### config.mk
export PLATFORM = asap7
export DESIGN_NAME = cpu_step_ctrl
export DESIGN_NICKNAME = d
export VERILOG_FILES = /design/src/rtl/cpu_step_ctrl.sv
export SDC_FILE = /design/constraint.sdc
export NUM_CORES = 1
export LEC_CHECK = 0
export ABC_AREA = 1
export BUFFER_PORTS_ARGS = -buffer_cell BUFx2_ASAP7_75t_R
export CORE_MARGIN = 2
export CORE_UTILIZATION = 50
export CORNER = BC
export CTS_CLUSTER_DIAMETER = 15
export DETAILED_ROUTE_END_ITERATION = 7
export PLACE_DENSITY_LB_ADDON = 0.3
export SETUP_SLACK_MARGIN = 2.0
export SLEW_MARGIN = 20
export SYNTH_ARGS = -nofsm -noshare
export SYNTH_HDL_FRONTEND = slang
export SYNTH_SLANG_ARGS = --single-unit
### constraint.sdc
# times in ps, capacitances in fF
create_clock -name clk -period 650 [get_ports clk]
set_clock_uncertainty 15 [all_clocks]
set_input_delay 195 -clock clk [delete_from_list [all_inputs] [get_ports clk]]
set_output_delay 195 -clock clk [all_outputs]
set_load 1 [all_outputs]
### src/rtl/cpu_step_ctrl.sv
// cpu_step_ctrl: debounced single-step / run / breakpoint clock-enable sequencer for the CPU
module cpu_step_ctrl #(
  parameter int DEBOUNCE_CYCLES = 1_000_000,
  parameter int RUN_DIV = 10_000_000
) (
  input  logic        clk,
  input  logic        Reset,
  input  logic        next_button,
  input  logic        run_sw,
  input  logic        bp_en_sw,
  input  logic [7:0]  bp_addr,
  input  logic [31:0] pc,
  output logic        cpu_step,
  output logic [1:0]  state,
  output logic [15:0] step_count,
  output logic        btn_db
);
  localparam int DW = $clog2(DEBOUNCE_CYCLES + 1);
  localparam int VW = $clog2(RUN_DIV);
  typedef enum logic [1:0] {HALT = 2'b00, RUN = 2'b01, BRK = 2'b10} st_t;
  st_t st, st_n;
  logic sync1, btn_s, btn_db_d, press, step_n, run_step, run_step_n, chk, bp_hit, div_tc;
  logic [DW-1:0] deb_cnt;
  logic [VW-1:0] div, div_n;
  logic pc_unused;
  assign pc_unused = &{1'b0, pc[31:8]};
  assign press = btn_db & ~btn_db_d;
  assign bp_hit = chk & bp_en_sw & (pc[7:0] == bp_addr);
  assign div_tc = div == VW'(RUN_DIV - 1);
  assign state = st;
  // two-flop synchronizer, then accept a level change only after it has held long enough
  always_ff @(posedge clk) begin
    if (Reset) begin
      sync1 <= 1'b0;
      btn_s <= 1'b0;
      btn_db <= 1'b0;
      btn_db_d <= 1'b0;
      deb_cnt <= '0;
    end else begin
      sync1 <= next_button;
      btn_s <= sync1;
      btn_db_d <= btn_db;
      if (btn_s == btn_db) deb_cnt <= '0;
      else if (deb_cnt == DW'(DEBOUNCE_CYCLES - 1)) begin
        btn_db <= ~btn_db;
        deb_cnt <= '0;
      end else deb_cnt <= deb_cnt + 1'b1;
    end
  end
  // mode next-state; divider clears whenever it is not explicitly advanced
  always_comb begin
    st_n = st;
    step_n = 1'b0;
    run_step_n = 1'b0;
    div_n = '0;
    case (st)
      HALT: if (press) begin
        st_n = run_sw ? RUN : HALT;
        step_n = ~run_sw;
      end
      RUN: if (press || !run_sw) st_n = HALT;
      else if (bp_hit) st_n = BRK;
      else if (div_tc) begin
        step_n = 1'b1;
        run_step_n = 1'b1;
      end else div_n = div + 1'b1;
      BRK: if (press) begin
        step_n = 1'b1;
        st_n = run_sw ? RUN : HALT;
      end else if (!run_sw) st_n = HALT;
      default: st_n = HALT;
    endcase
  end
  // state, divider, step pulse and the one-cycle-late breakpoint check window
  always_ff @(posedge clk) begin
    if (Reset) begin
      st <= HALT;
      div <= '0;
      cpu_step <= 1'b0;
      run_step <= 1'b0;
      chk <= 1'b0;
      step_count <= '0;
    end else begin
      st <= st_n;
      div <= div_n;
      cpu_step <= step_n;
      run_step <= run_step_n;
      chk <= run_step;
      step_count <= step_count + {15'd0, step_n};
    end
  end
endmodule
==> Flow_metrics.wiki, run 1 <==
{| class="wikitable"
! Metric !! Value
|-
| Setup crit start kind || input port
|-
| HPWL reported at the end of detailed placement || 648 um
|-
| Die Area || 206 um^2
|-
| Power share of the sequential group || 58.7%
|-
| Series of cell instances along the critical path || BUFx2, XOR2x2, NOR2x1, NAND2x1, NOR2x1, AOI21x1, AND3x1, OA21x2, AND2x2
|-
| Number of cell instances on the worst register-to-register path || 9
|-
| DP Area || 58.3 um^2
|-
| CP Data Arrival Time || 404 ps
|-
| Slack of the worst reg-to-reg path || 372 ps
|-
| Clock latency at the later pin of the worst-skew pair || 47 ps
|-
| Via count of the first global-routing pass || 3248
|-
| Maximum count of clock buffers along a single path || 2
|-
| Netlist cell types || 31
|-
| Count of unresolved DRC violations after routing || 0
|-
| Die span in y || 14.4 um
|-
| Seq cells post-synth || 69
|-
| Largest net degree at the start of global routing || 25
|-
| Count of non-filler cells in the finished layout || 551
|-
| Critical Path Source || bp_addr[6]
|-
| Share of cells above drive strength 1 || 26.0%
|-
| Max-capacitance violation count || 0
|-
| Last element of the critical path || div[20]
|-
| Kind of path behind the tightest hold check || flip-flop to flip-flop
|-
| Number of buffer and inverter instances along the worst setup path || 1
|-
| Number of placed instances with taps included || 535
|-
| Top Ports || 65
|-
| Power per Cell Area || 4540 mW/mm^2
|-
| Violation count after the first detailed-route iteration || 55
|-
| First-pass GRT wire length || 1420 um
|-
| Capture point of the worst reg-to-reg path || div[20]
|-
| Achievable frequency || 2620 MHz
|-
| Yosys warning count || 1
|-
| Avg Cell Area, Syn || 0.126 um^2
|-
| Xor and xnor area share after synthesis || 4.18%
|-
| Overall via count from detail_route || 3393
|-
| Share of synthesized area occupied by flip-flops and latches || 37.5%
|-
| Total internal power || 0.000210 W
|-
| Status || complete, no violations
|-
| P&R area growth vs syn || 11.2%
|-
| Clock root buffer master || BUFx2
|-
| Area used by multi-input combinational logic || 29.9 um^2
|-
| Register clock-pin slew on the reported worst setup and hold paths || 23 ps
|-
| Net count of the mapped netlist || 472
|-
| Post-route standard cell area excluding fillers || 59.7 um^2
|-
| Synthesized netlist cell count || 427
|-
| Commonest non-fill, non-tap cell in the layout || DFFHQNx1
|-
| Critical path data required time || 672 ps
|-
| Net switching power || 0.0000609 W
|-
| H-Tree Depth || 3
|-
| ANT nets after route || 0
|-
| Most used cell along the critical path || NOR2x1
|-
| Fillers || 546
|-
| Biggest fanout along the worst timing path || 24
|-
| Simple-gate share of the synthesized area || 39.4%
|-
| Largest family of logic cells by synthesized area || simple AND/OR/NAND/NOR gates
|-
| Last weighted congestion value of the routability-driven placer || 0.550
|-
| Ant. Diodes || 0
|-
| Number of buffers inserted during clock tree synthesis || 9
|-
| Stages on worst setup path || 9
|-
| Worst VDD drop || 1.81 mV
|-
| Most frequent cells in the layout || 69 x DFFHQNx1, 67 x INVx1, 53 x BUFx2
|-
| Effective utilization at floorplan || 52.4%
|-
| Area occupied by registers || 20.1 um^2
|-
| Crit path max-delay family || simple AND/OR/NAND/NOR gates
|-
| GRT Total Usage || 5.12%
|-
| Mean number of vias per cell || 6.16
|-
| Startpoint-to-endpoint class of the critical path || input port to flip-flop
|-
| Compound-cell area share of the yosys netlist || 12.1%
|-
| Total of endpoints with negative setup slack in the final report || 0
|-
| Net count of the finished layout || 517
|-
| Post-CTS setup buffer count || 0
|-
| Slowest-stage cell, CP || AND3x1
|-
| CP endpoint kind || flip-flop
|-
| Final Hold Vio Count || 0
|-
| TritonCTS clock tree || built
|-
| Adder-cell share of the synthesized area || 0%
|-
| Number of placement rows || 37
|-
| 1st-pass router iterations || 3
|-
| Std-Cell Core Area || 102 um^2
|-
| Combinational power share || 5.2%
|-
| Clk network pwr share || 36.1%
|-
| Setup repair after global routing missed its margin || no
|-
| Pleak || 35.2 nW
|-
| Part of the cycle the worst path needs || 58.8%
|-
| Final setup TNS || 0 ps
|-
| Total of buffers placed on input and output ports || 40
|-
| Final critical-path required period || 382 ps
|-
| Post-synthesis cell area || 53.7 um^2
|-
| Total Routed Length || 827 um
|-
| Relative slew margins || 57.4%
|-
| Largest incremental delay on the critical path || 75 ps
|-
| Transition time of the tightest slew-check pin || 136 ps
|-
| Max-slew violation count || 0
|-
| Number of hold-repair buffers added at the cts stage || 0
|-
| GRT Residual Overflow || 0
|-
| Average detailed-routed wire length per instance || 1.50 um
|-
| Clock sink count || 69
|-
| Die width || 14.4 um
|-
| Post-CTS sizing || 0
|-
| Launch point of the worst reg-to-reg path || div[0]
|-
| Net switching fraction of the power || 22.5%
|}
-- flip-flops by register name, summed over array words and instances, names as in the netlist --
signal      cells
state           2
cpu_step        1
btn_s           1
btn_db_d        1
step_count     16
btn_db          1
deb_cnt        20
chk             1
div            24
run_step        1
sync1           1
-- cell type report --
type / instances / share of cell area [%]
sequential: 69 / 33.7
tap: 74 / 3.61
multi-input combinational: 282 / 50.1
inverter: 70 / 5.32
timing repair buffer: 40 / 4.88
clock buffer: 16 / 2.37
-- per-stage QoR --
step / power, W / hold WS (ps) / utilization [%] / worst slack [ps]
after floorplan: 0.000176 / 17.8 / - / 267
after global placement: 0.000180 / 18.0 / 56.9 / 218
after detailed placement: 0.000180 / 18.2 / 56.9 / 216
after CTS: 0.000273 / 18.7 / 58.3 / 269
after global routing: 0.000279 / 20.2 / 58.3 / 264
final: 0.000271 / 18.5 / 58.3 / 268
-- cell families (layout without fill, tap and decap cells) --
logic type	Yosys count	count (layout)
buf+inv	76	126
compound gates	60	60
simple gates	208	208
flops	69	69
xor+xnor	14	14
-- synthesized netlist by cell type --
cell	number	area share [%]
BUFx3	1	0.16
BUFx2	5	0.68
INVx1	67	5.5
NOR2x1	50	8.1
OR3x1	3	0.49
OA211x2	2	0.43
AO221x1	1	0.27
INVx4	1	0.16
AOI21x1	16	3.5
NAND3x1	9	2.7
AND3x1	40	6.5
AND2x4	1	0.27
DFFHQNx1	69	37
AND4x1	6	1.1
OAI21x1	18	3.9
AND5x1	2	0.43
AND2x2	16	2.6
AO21x1	13	2.1
XOR2x2	10	3.0
XNOR2x2	4	1.2
OR5x1	2	0.43
OR4x1	5	0.95
NAND3x2	4	2.2
NAND2x1	48	7.8
NAND2x2	7	1.9
NOR3x1	4	1.2
NOR2x2	8	2.2
OR2x2	3	0.49
INVx5	1	0.19
INVx2	1	0.11
OA21x2	10	1.9
-- per-layer routing --
| layer | up-vias | wire length (um) | track usage (%) |
|---|---|---|---|
| M6 | 0 | 0 | 0 |
| M7 | - | 0 | 0 |
| M3 | 153 | 381 | 9.43 |
| M2 | 1751 | 365 | 12.0 |
| M1 | 1453 | - | - |
| M4 | 36 | 56 | 1.77 |
| M5 | 0 | 24 | 1.79 |
-- worst min-delay path by stage --
stage | cells past startpoint | slack (ps) | end | from
finish | 1 | 18 | chk | run_step
global route | 1 | 20 | chk | run_step
CTS | 1 | 19 | chk | run_step
detailed placement | 1 | 18 | chk | run_step
global placement | 1 | 18 | btn_s | sync1
floorplan | 1 | 18 | btn_s | sync1
-- worst reg2reg max path: stages, from the launching register on --
cell and delay (ps):
DFFHQNx1 51, NOR2x2 16, NAND2x2 16, NOR2x2 12, NAND2x2 17, INVx1 11
NAND3x1 15, AND3x1 73, OA21x2 33, AND2x2 14
-- power groups by stage --
stage	clock network (W)	logic (W)	registers, W
6_report	0.0000980	0.0000140	0.000159
5_1_grt	0.000105	0.0000147	0.000159
4_1_cts	0.0000999	0.0000141	0.000159
3_5_place_dp	0	0.0000141	0.000166
3_3_place_gp	0	0.0000139	0.000166
2_1_floorplan	0	0.0000103	0.000166
(Power assumes the default switching activity.)
==> run 2: changes to the inputs <==
clock period = 335 ps   (was 650 ps; I/O delays follow)
==> Flow_metrics.wiki, run 2 (synthesis results as in run 1) <==
{| class="wikitable"
! Metric !! Value
|-
| Achievable frequency || 3880 MHz
|-
| Startpoint-to-endpoint class of the critical path || flip-flop to flip-flop
|-
| Kind of path behind the tightest hold check || flip-flop to flip-flop
|-
| Combinational power share || 4.8%
|-
| Part of the cycle the worst path needs || 76.9%
|-
| Power per Cell Area || 9540 mW/mm^2
|-
| P&R area growth vs syn || 12.9%
|-
| Total internal power || 0.000455 W
|-
| Ant. Diodes || 0
|-
| Mean number of vias per cell || 6.13
|-
| Max FFs per register || 24
|-
| Number of placement rows || 37
|-
| Biggest register || div
|-
| GRT Residual Overflow || 0
|-
| Clock root buffer master || BUFx2
|-
| TritonCTS clock tree || built
|-
| Clock latency at the later pin of the worst-skew pair || 47 ps
|-
| Setup repair after global routing missed its margin || no
|-
| Top Ports || 65
|-
| Total Routed Length || 822 um
|-
| Slack of the worst reg-to-reg path || 77 ps
|-
| Post-CTS sizing || 0
|-
| Final setup TNS || 0 ps
|-
| Net switching fraction of the power || 21.3%
|-
| Die width || 14.4 um
|-
| GRT Total Usage || 5.02%
|-
| CP Data Arrival Time || 278 ps
|-
| Die Area || 206 um^2
|-
| Number of cell instances on the worst register-to-register path || 11
|-
| Commonest non-fill, non-tap cell in the layout || DFFHQNx1
|-
| Effective utilization at floorplan || 52.4%
|-
| Overall via count from detail_route || 3404
|-
| Status || complete, no violations
|-
| Top Registers || div: 24 flops, deb_cnt: 20 flops, step_count: 16 flops
|-
| Average detailed-routed wire length per instance || 1.48 um
|-
| Worst-case setup slack after placement || 29.9 ps
|-
| Net count of the finished layout || 521
|-
| Final critical-path required period || 258 ps
|-
| Post-CTS setup buffer count || 0
|-
| Fillers || 518
|-
| Die span in y || 14.4 um
|-
| Worst VDD drop || 3.19 mV
|-
| 1st-pass router iterations || 2
|-
| Setup crit start kind || flip-flop
|-
| Pleak || 36.2 nW
|-
| Number of hold-repair buffers added at the cts stage || 0
|-
| Share of cells above drive strength 1 || 26.6%
|-
| Biggest fanout along the worst timing path || 5
|-
| Largest net degree at the start of global routing || 18
|-
| Series of cell instances along the critical path || NOR2x2, NAND2x2, NOR2x2, NAND2x2, INVx1, NAND3x1, OAI21x1, NAND3x2, INVx1, AO21x1, AOI21x1
|-
| Slack of the critical path || 77.3 ps
|-
| Relative slew margins || 72.9%
|-
| Total of buffers placed on input and output ports || 40
|-
| Clk network pwr share || 41.8%
|-
| Maximum count of clock buffers along a single path || 2
|-
| ANT nets after route || 0
|-
| Last element of the critical path || step_count[11]
|-
| Total of endpoints with negative setup slack in the final report || 0
|-
| Critical Path Source || div[0]
|-
| Power share of the sequential group || 53.4%
|-
| Count of unresolved DRC violations after routing || 0
|-
| Last weighted congestion value of the routability-driven placer || 0.549
|-
| Violation count after the first detailed-route iteration || 49
|-
| Largest incremental delay on the critical path || 51 ps
|-
| Via count of the first global-routing pass || 3158
|-
| Net switching power || 0.000123 W
|-
| Transition time of the tightest slew-check pin || 86.8 ps
|-
| Max-capacitance violation count || 0
|-
| Max-slew violation count || 0
|-
| Final Hold Vio Count || 0
|-
| Launch point of the worst reg-to-reg path || div[0]
|-
| Most frequent cells in the layout || 69 x DFFHQNx1, 67 x INVx1, 51 x BUFx2
|-
| Critical path data required time || 355 ps
|-
| Number of buffers inserted during clock tree synthesis || 9
|-
| Capture point of the worst reg-to-reg path || step_count[11]
|-
| CP endpoint kind || flip-flop
|-
| Slowest-stage cell, CP || DFFHQNx1
|-
| First-pass GRT wire length || 1410 um
|-
| HPWL reported at the end of detailed placement || 650 um
|-
| H-Tree Depth || 3
|-
| Register clock-pin slew on the reported worst setup and hold paths || 25 ps
|-
| Hold slack || 16.0 ps
|-
| Clock sink count || 69
|-
| Std-Cell Core Area || 102 um^2
|}
## run 2: worst min-delay path by stage
stage,startpoint,to,cells after the start,slack [ps]
4_1_cts,sync1,btn_s,1,16
3_5_place_dp,run_step,chk,1,18
5_1_grt,sync1,btn_s,1,17
2_1_floorplan,sync1,btn_s,1,18
6_report,sync1,btn_s,1,16
3_3_place_gp,sync1,btn_s,1,18
## run 2: critical path, delay by kind of cell (launching register included)
| kind | cells | cell delay, ps |
|---|---|---|
| and+or+nand+nor | 6 | 99 |
| AOI/OAI and AO/OA | 3 | 53 |
| DFF | 1 | 51 |
| buffers and inverters | 2 | 26 |
## run 2: layout make-up
| class | count | area [um^2] | share of cell area, % |
|---|---|---|---|
| clock buffer | 15 | 1.82 | 3.01 |
| clock inverter | 1 | 0.0729 | 0.120 |
| inverter | 70 | 3.18 | 5.25 |
| multi-input combinational | 282 | 29.9 | 49.4 |
| sequential | 69 | 20.1 | 33.2 |
| tap | 74 | 2.16 | 3.56 |
| timing repair buffer | 44 | 3.32 | 5.49 |
## run 2: layer usage
| layer | up-vias | GRT usage (%) | wire length [um] |
|---|---|---|---|
| M7 | - | 0 | 0 |
| M6 | 0 | 0 | 0 |
| M5 | 0 | 1.54 | 19 |
| M4 | 34 | 1.45 | 47 |
| M3 | 116 | 9.16 | 379 |
| M2 | 1794 | 12.3 | 375 |
| M1 | 1460 | - | - |
## run 2: per-stage QoR
step                      cells  power (W)  util [%]  instance area, um^2
final                       555   0.000578      59.1                 60.6
after detailed placement    539   0.000349      57.3                 58.7
after global placement      539   0.000349      57.3                 58.7
after floorplan             427   0.000342         -                 53.7
after CTS                   555   0.000581      59.1                 60.6
after global routing        555   0.000592      59.1                 60.6
## run 2: power by group through the flow
stage	clock, W	sequential, W	combinational, W
3_3_place_gp	0	0.000322	0.0000274
3_5_place_dp	0	0.000322	0.0000278
4_1_cts	0.000244	0.000309	0.0000279
6_report	0.000242	0.000309	0.0000277
5_1_grt	0.000254	0.000309	0.0000289
2_1_floorplan	0	0.000322	0.0000200
==> run 3: changes to the inputs <==
clock period = 250 ps   (was 335 ps; I/O delays follow)
==> Flow_metrics.wiki, run 3 (synthesis results as in run 1) <==
{| class="wikitable"
! Metric !! Value
|-
| Biggest register || div
|-
| Largest incremental delay on the critical path || 50 ps
|-
| Number of placement rows || 37
|-
| Clock root buffer master || BUFx2
|-
| P&R area growth vs syn || 18.0%
|-
| Relative slew margins || 83.8%
|-
| Startpoint of the tightest hold check path || sync1
|-
| Part of the cycle the worst path needs || 96.9%
|-
| Routed length on M2 || 397 um
|-
| Setup repair after global routing missed its margin || yes
|-
| Largest net degree at the start of global routing || 18
|-
| Critical path data required time || 281 ps
|-
| Net count of the finished layout || 549
|-
| Pleak || 40.1 nW
|-
| Maximum count of clock buffers along a single path || 2
|-
| Via count of the first global-routing pass || 3387
|-
| Area occupied by registers || 20.1 um^2
|-
| Ant. Diodes || 0
|-
| Die Area || 206 um^2
|-
| Count of unresolved DRC violations after routing || 0
|-
| Share of cells above drive strength 1 || 31.8%
|-
| Worst VDD drop || 5.45 mV
|-
| Commonest non-fill, non-tap cell in the layout || DFFHQNx1
|-
| Capture point of the worst reg-to-reg path || step_count[12]
|-
| Startpoint-to-endpoint class of the critical path || flip-flop to flip-flop
|-
| Status || complete, no violations
|-
| Most frequent cells in the layout || 69 x DFFHQNx1, 64 x INVx1, 51 x BUFx2
|-
| Total of buffers placed on input and output ports || 40
|-
| Std-Cell Core Area || 102 um^2
|-
| Power per Cell Area || 12300 mW/mm^2
|-
| Stages on worst setup path || 12
|-
| GRT Residual Overflow || 0
|-
| Final critical-path required period || 242 ps
|-
| Total Routed Length || 877 um
|-
| Die span in y || 14.4 um
|-
| Count of non-filler cells in the finished layout || 583
|-
| Setup crit start kind || flip-flop
|-
| Number of placed instances with taps included || 562
|-
| Kind of path behind the tightest hold check || flip-flop to flip-flop
|-
| M4 WL post-DR || 42 um
|-
| Routed M3 length || 418 um
|-
| ANT nets after route || 0
|-
| Final Hold Vio Count || 0
|-
| H-Tree Depth || 3
|-
| Max-slew violation count || 0
|-
| Number of buffers inserted during clock tree synthesis || 9
|-
| Total power consumption of the routed design || 0.000779 W
|-
| Critical Path Source || div[1]
|-
| Worst-case setup slack after placement || -21.7 ps
|-
| Series of cell instances along the critical path || NOR2x2, NAND2x2, NOR2x2, NAND2x2, INVx2, NAND3x1, OAI21x1, NAND3x2, NOR2x2, BUFx3, NAND3x1, AOI21x1
|-
| Most used cell along the critical path || NOR2x2
|-
| Launch point of the worst reg-to-reg path || div[1]
|-
| Top layer reached by signal wires || M5
|-
| Slack of the worst reg-to-reg path || 8 ps
|-
| Fillers || 557
|-
| Slack of the critical path || 7.81 ps
|-
| Clock latency at the later pin of the worst-skew pair || 47 ps
|-
| Biggest fanout along the worst timing path || 5
|-
| Last weighted congestion value of the routability-driven placer || 0.560
|-
| HPWL reported at the end of detailed placement || 686 um
|-
| Top Registers || div: 24 flops, deb_cnt: 20 flops, step_count: 16 flops
|-
| Violation count after the first detailed-route iteration || 38
|-
| Die width || 14.4 um
|-
| Slowest-stage cell, CP || DFFHQNx1
|-
| Number of cell instances on the worst register-to-register path || 12
|-
| First-pass GRT wire length || 1500 um
|-
| GRT Total Usage || 5.36%
|-
| Total of endpoints with negative setup slack in the final report || 0
|-
| Effective utilization at floorplan || 52.4%
|-
| Area used by multi-input combinational logic || 30.2 um^2
|-
| Crit path max-delay family || simple AND/OR/NAND/NOR gates
|-
| Number of buffer and inverter instances along the worst setup path || 2
|-
| Average detailed-routed wire length per instance || 1.50 um
|-
| TritonCTS clock tree || built
|-
| CP Data Arrival Time || 273 ps
|-
| Achievable frequency || 4130 MHz
|-
| Clock sink count || 69
|-
| Max FFs per register || 24
|-
| Max-capacitance violation count || 0
|-
| Register clock-pin slew on the reported worst setup and hold paths || 26 ps
|-
| Last element of the critical path || step_count[12]
|-
| Overall via count from detail_route || 3552
|-
| Mean number of vias per cell || 6.09
|-
| CP endpoint kind || flip-flop
|-
| 1st-pass router iterations || 3
|-
| Transition time of the tightest slew-check pin || 51.9 ps
|-
| Top Ports || 65
|}
[run 3: cell count changes in the layout (fill, tap and decap cells not counted), moves of 2 or more]
| cell | delta |
|---|---|
| NOR2x2 | +2 |
| BUFx3 | +28 |
| INVx1 | -3 |
| NOR2x1 | -2 |
| INVx2 | +2 |
[run 3: report_power, final]
| group | leakage [nW] | switching [W] | internal, W |
|---|---|---|---|
| registers | 11.4 | 0.000000398 | 0.000413 |
| logic | 27.2 | 0.0000176 | 0.0000209 |
| clock network | 1.53 | 0.000151 | 0.000176 |
[run 3: worst min path at each step]
stage / slack [ps] / endpoint / cells after the start
floorplan: 18 / btn_s / 1
global placement: 18 / chk / 1
detailed placement: 18 / btn_s / 1
CTS: 18 / btn_s / 1
global route: 18 / sync1 / 2
finish: 18 / btn_s / 1
[run 3: what timing repair did]
item,in CTS,in global routing
hold endpoints to repair,0,0
setup endpoints to repair,0,11
setup buffers,0,5
resized for setup,0,4
hold buffers,0,0
[run 3: metal layers]
layer	vias to the layer above	track usage [%]
M3	131	10.1
M6	0	0
M4	29	1.23
M5	0	1.95
M7	-	0
M1	1515	-
M2	1877	12.8
[run 3: cell type report]
type	instances	share of cell area, %
Clock buffer	15	2.88
Clock inverter	1	0.115
Inverter	70	5.11
Multi-Input combinational cell	282	47.6
Sequential cell	69	31.8
Tap cell	74	3.41
Timing Repair Buffer	72	9.11
[run 3: through the flow]
stage               utilization (%)  cell area [um^2]  hold slack, ps  setup TNS, ps
floorplan                         -              53.8            17.8          -20.0
global placement               59.3              60.8            18.0           -554
detailed placement             59.3              60.8            18.1           -554
CTS                            61.2              62.7            17.7              0
global route                   61.8              63.4            17.6          -5.38
finish                         61.8              63.4            17.8              0
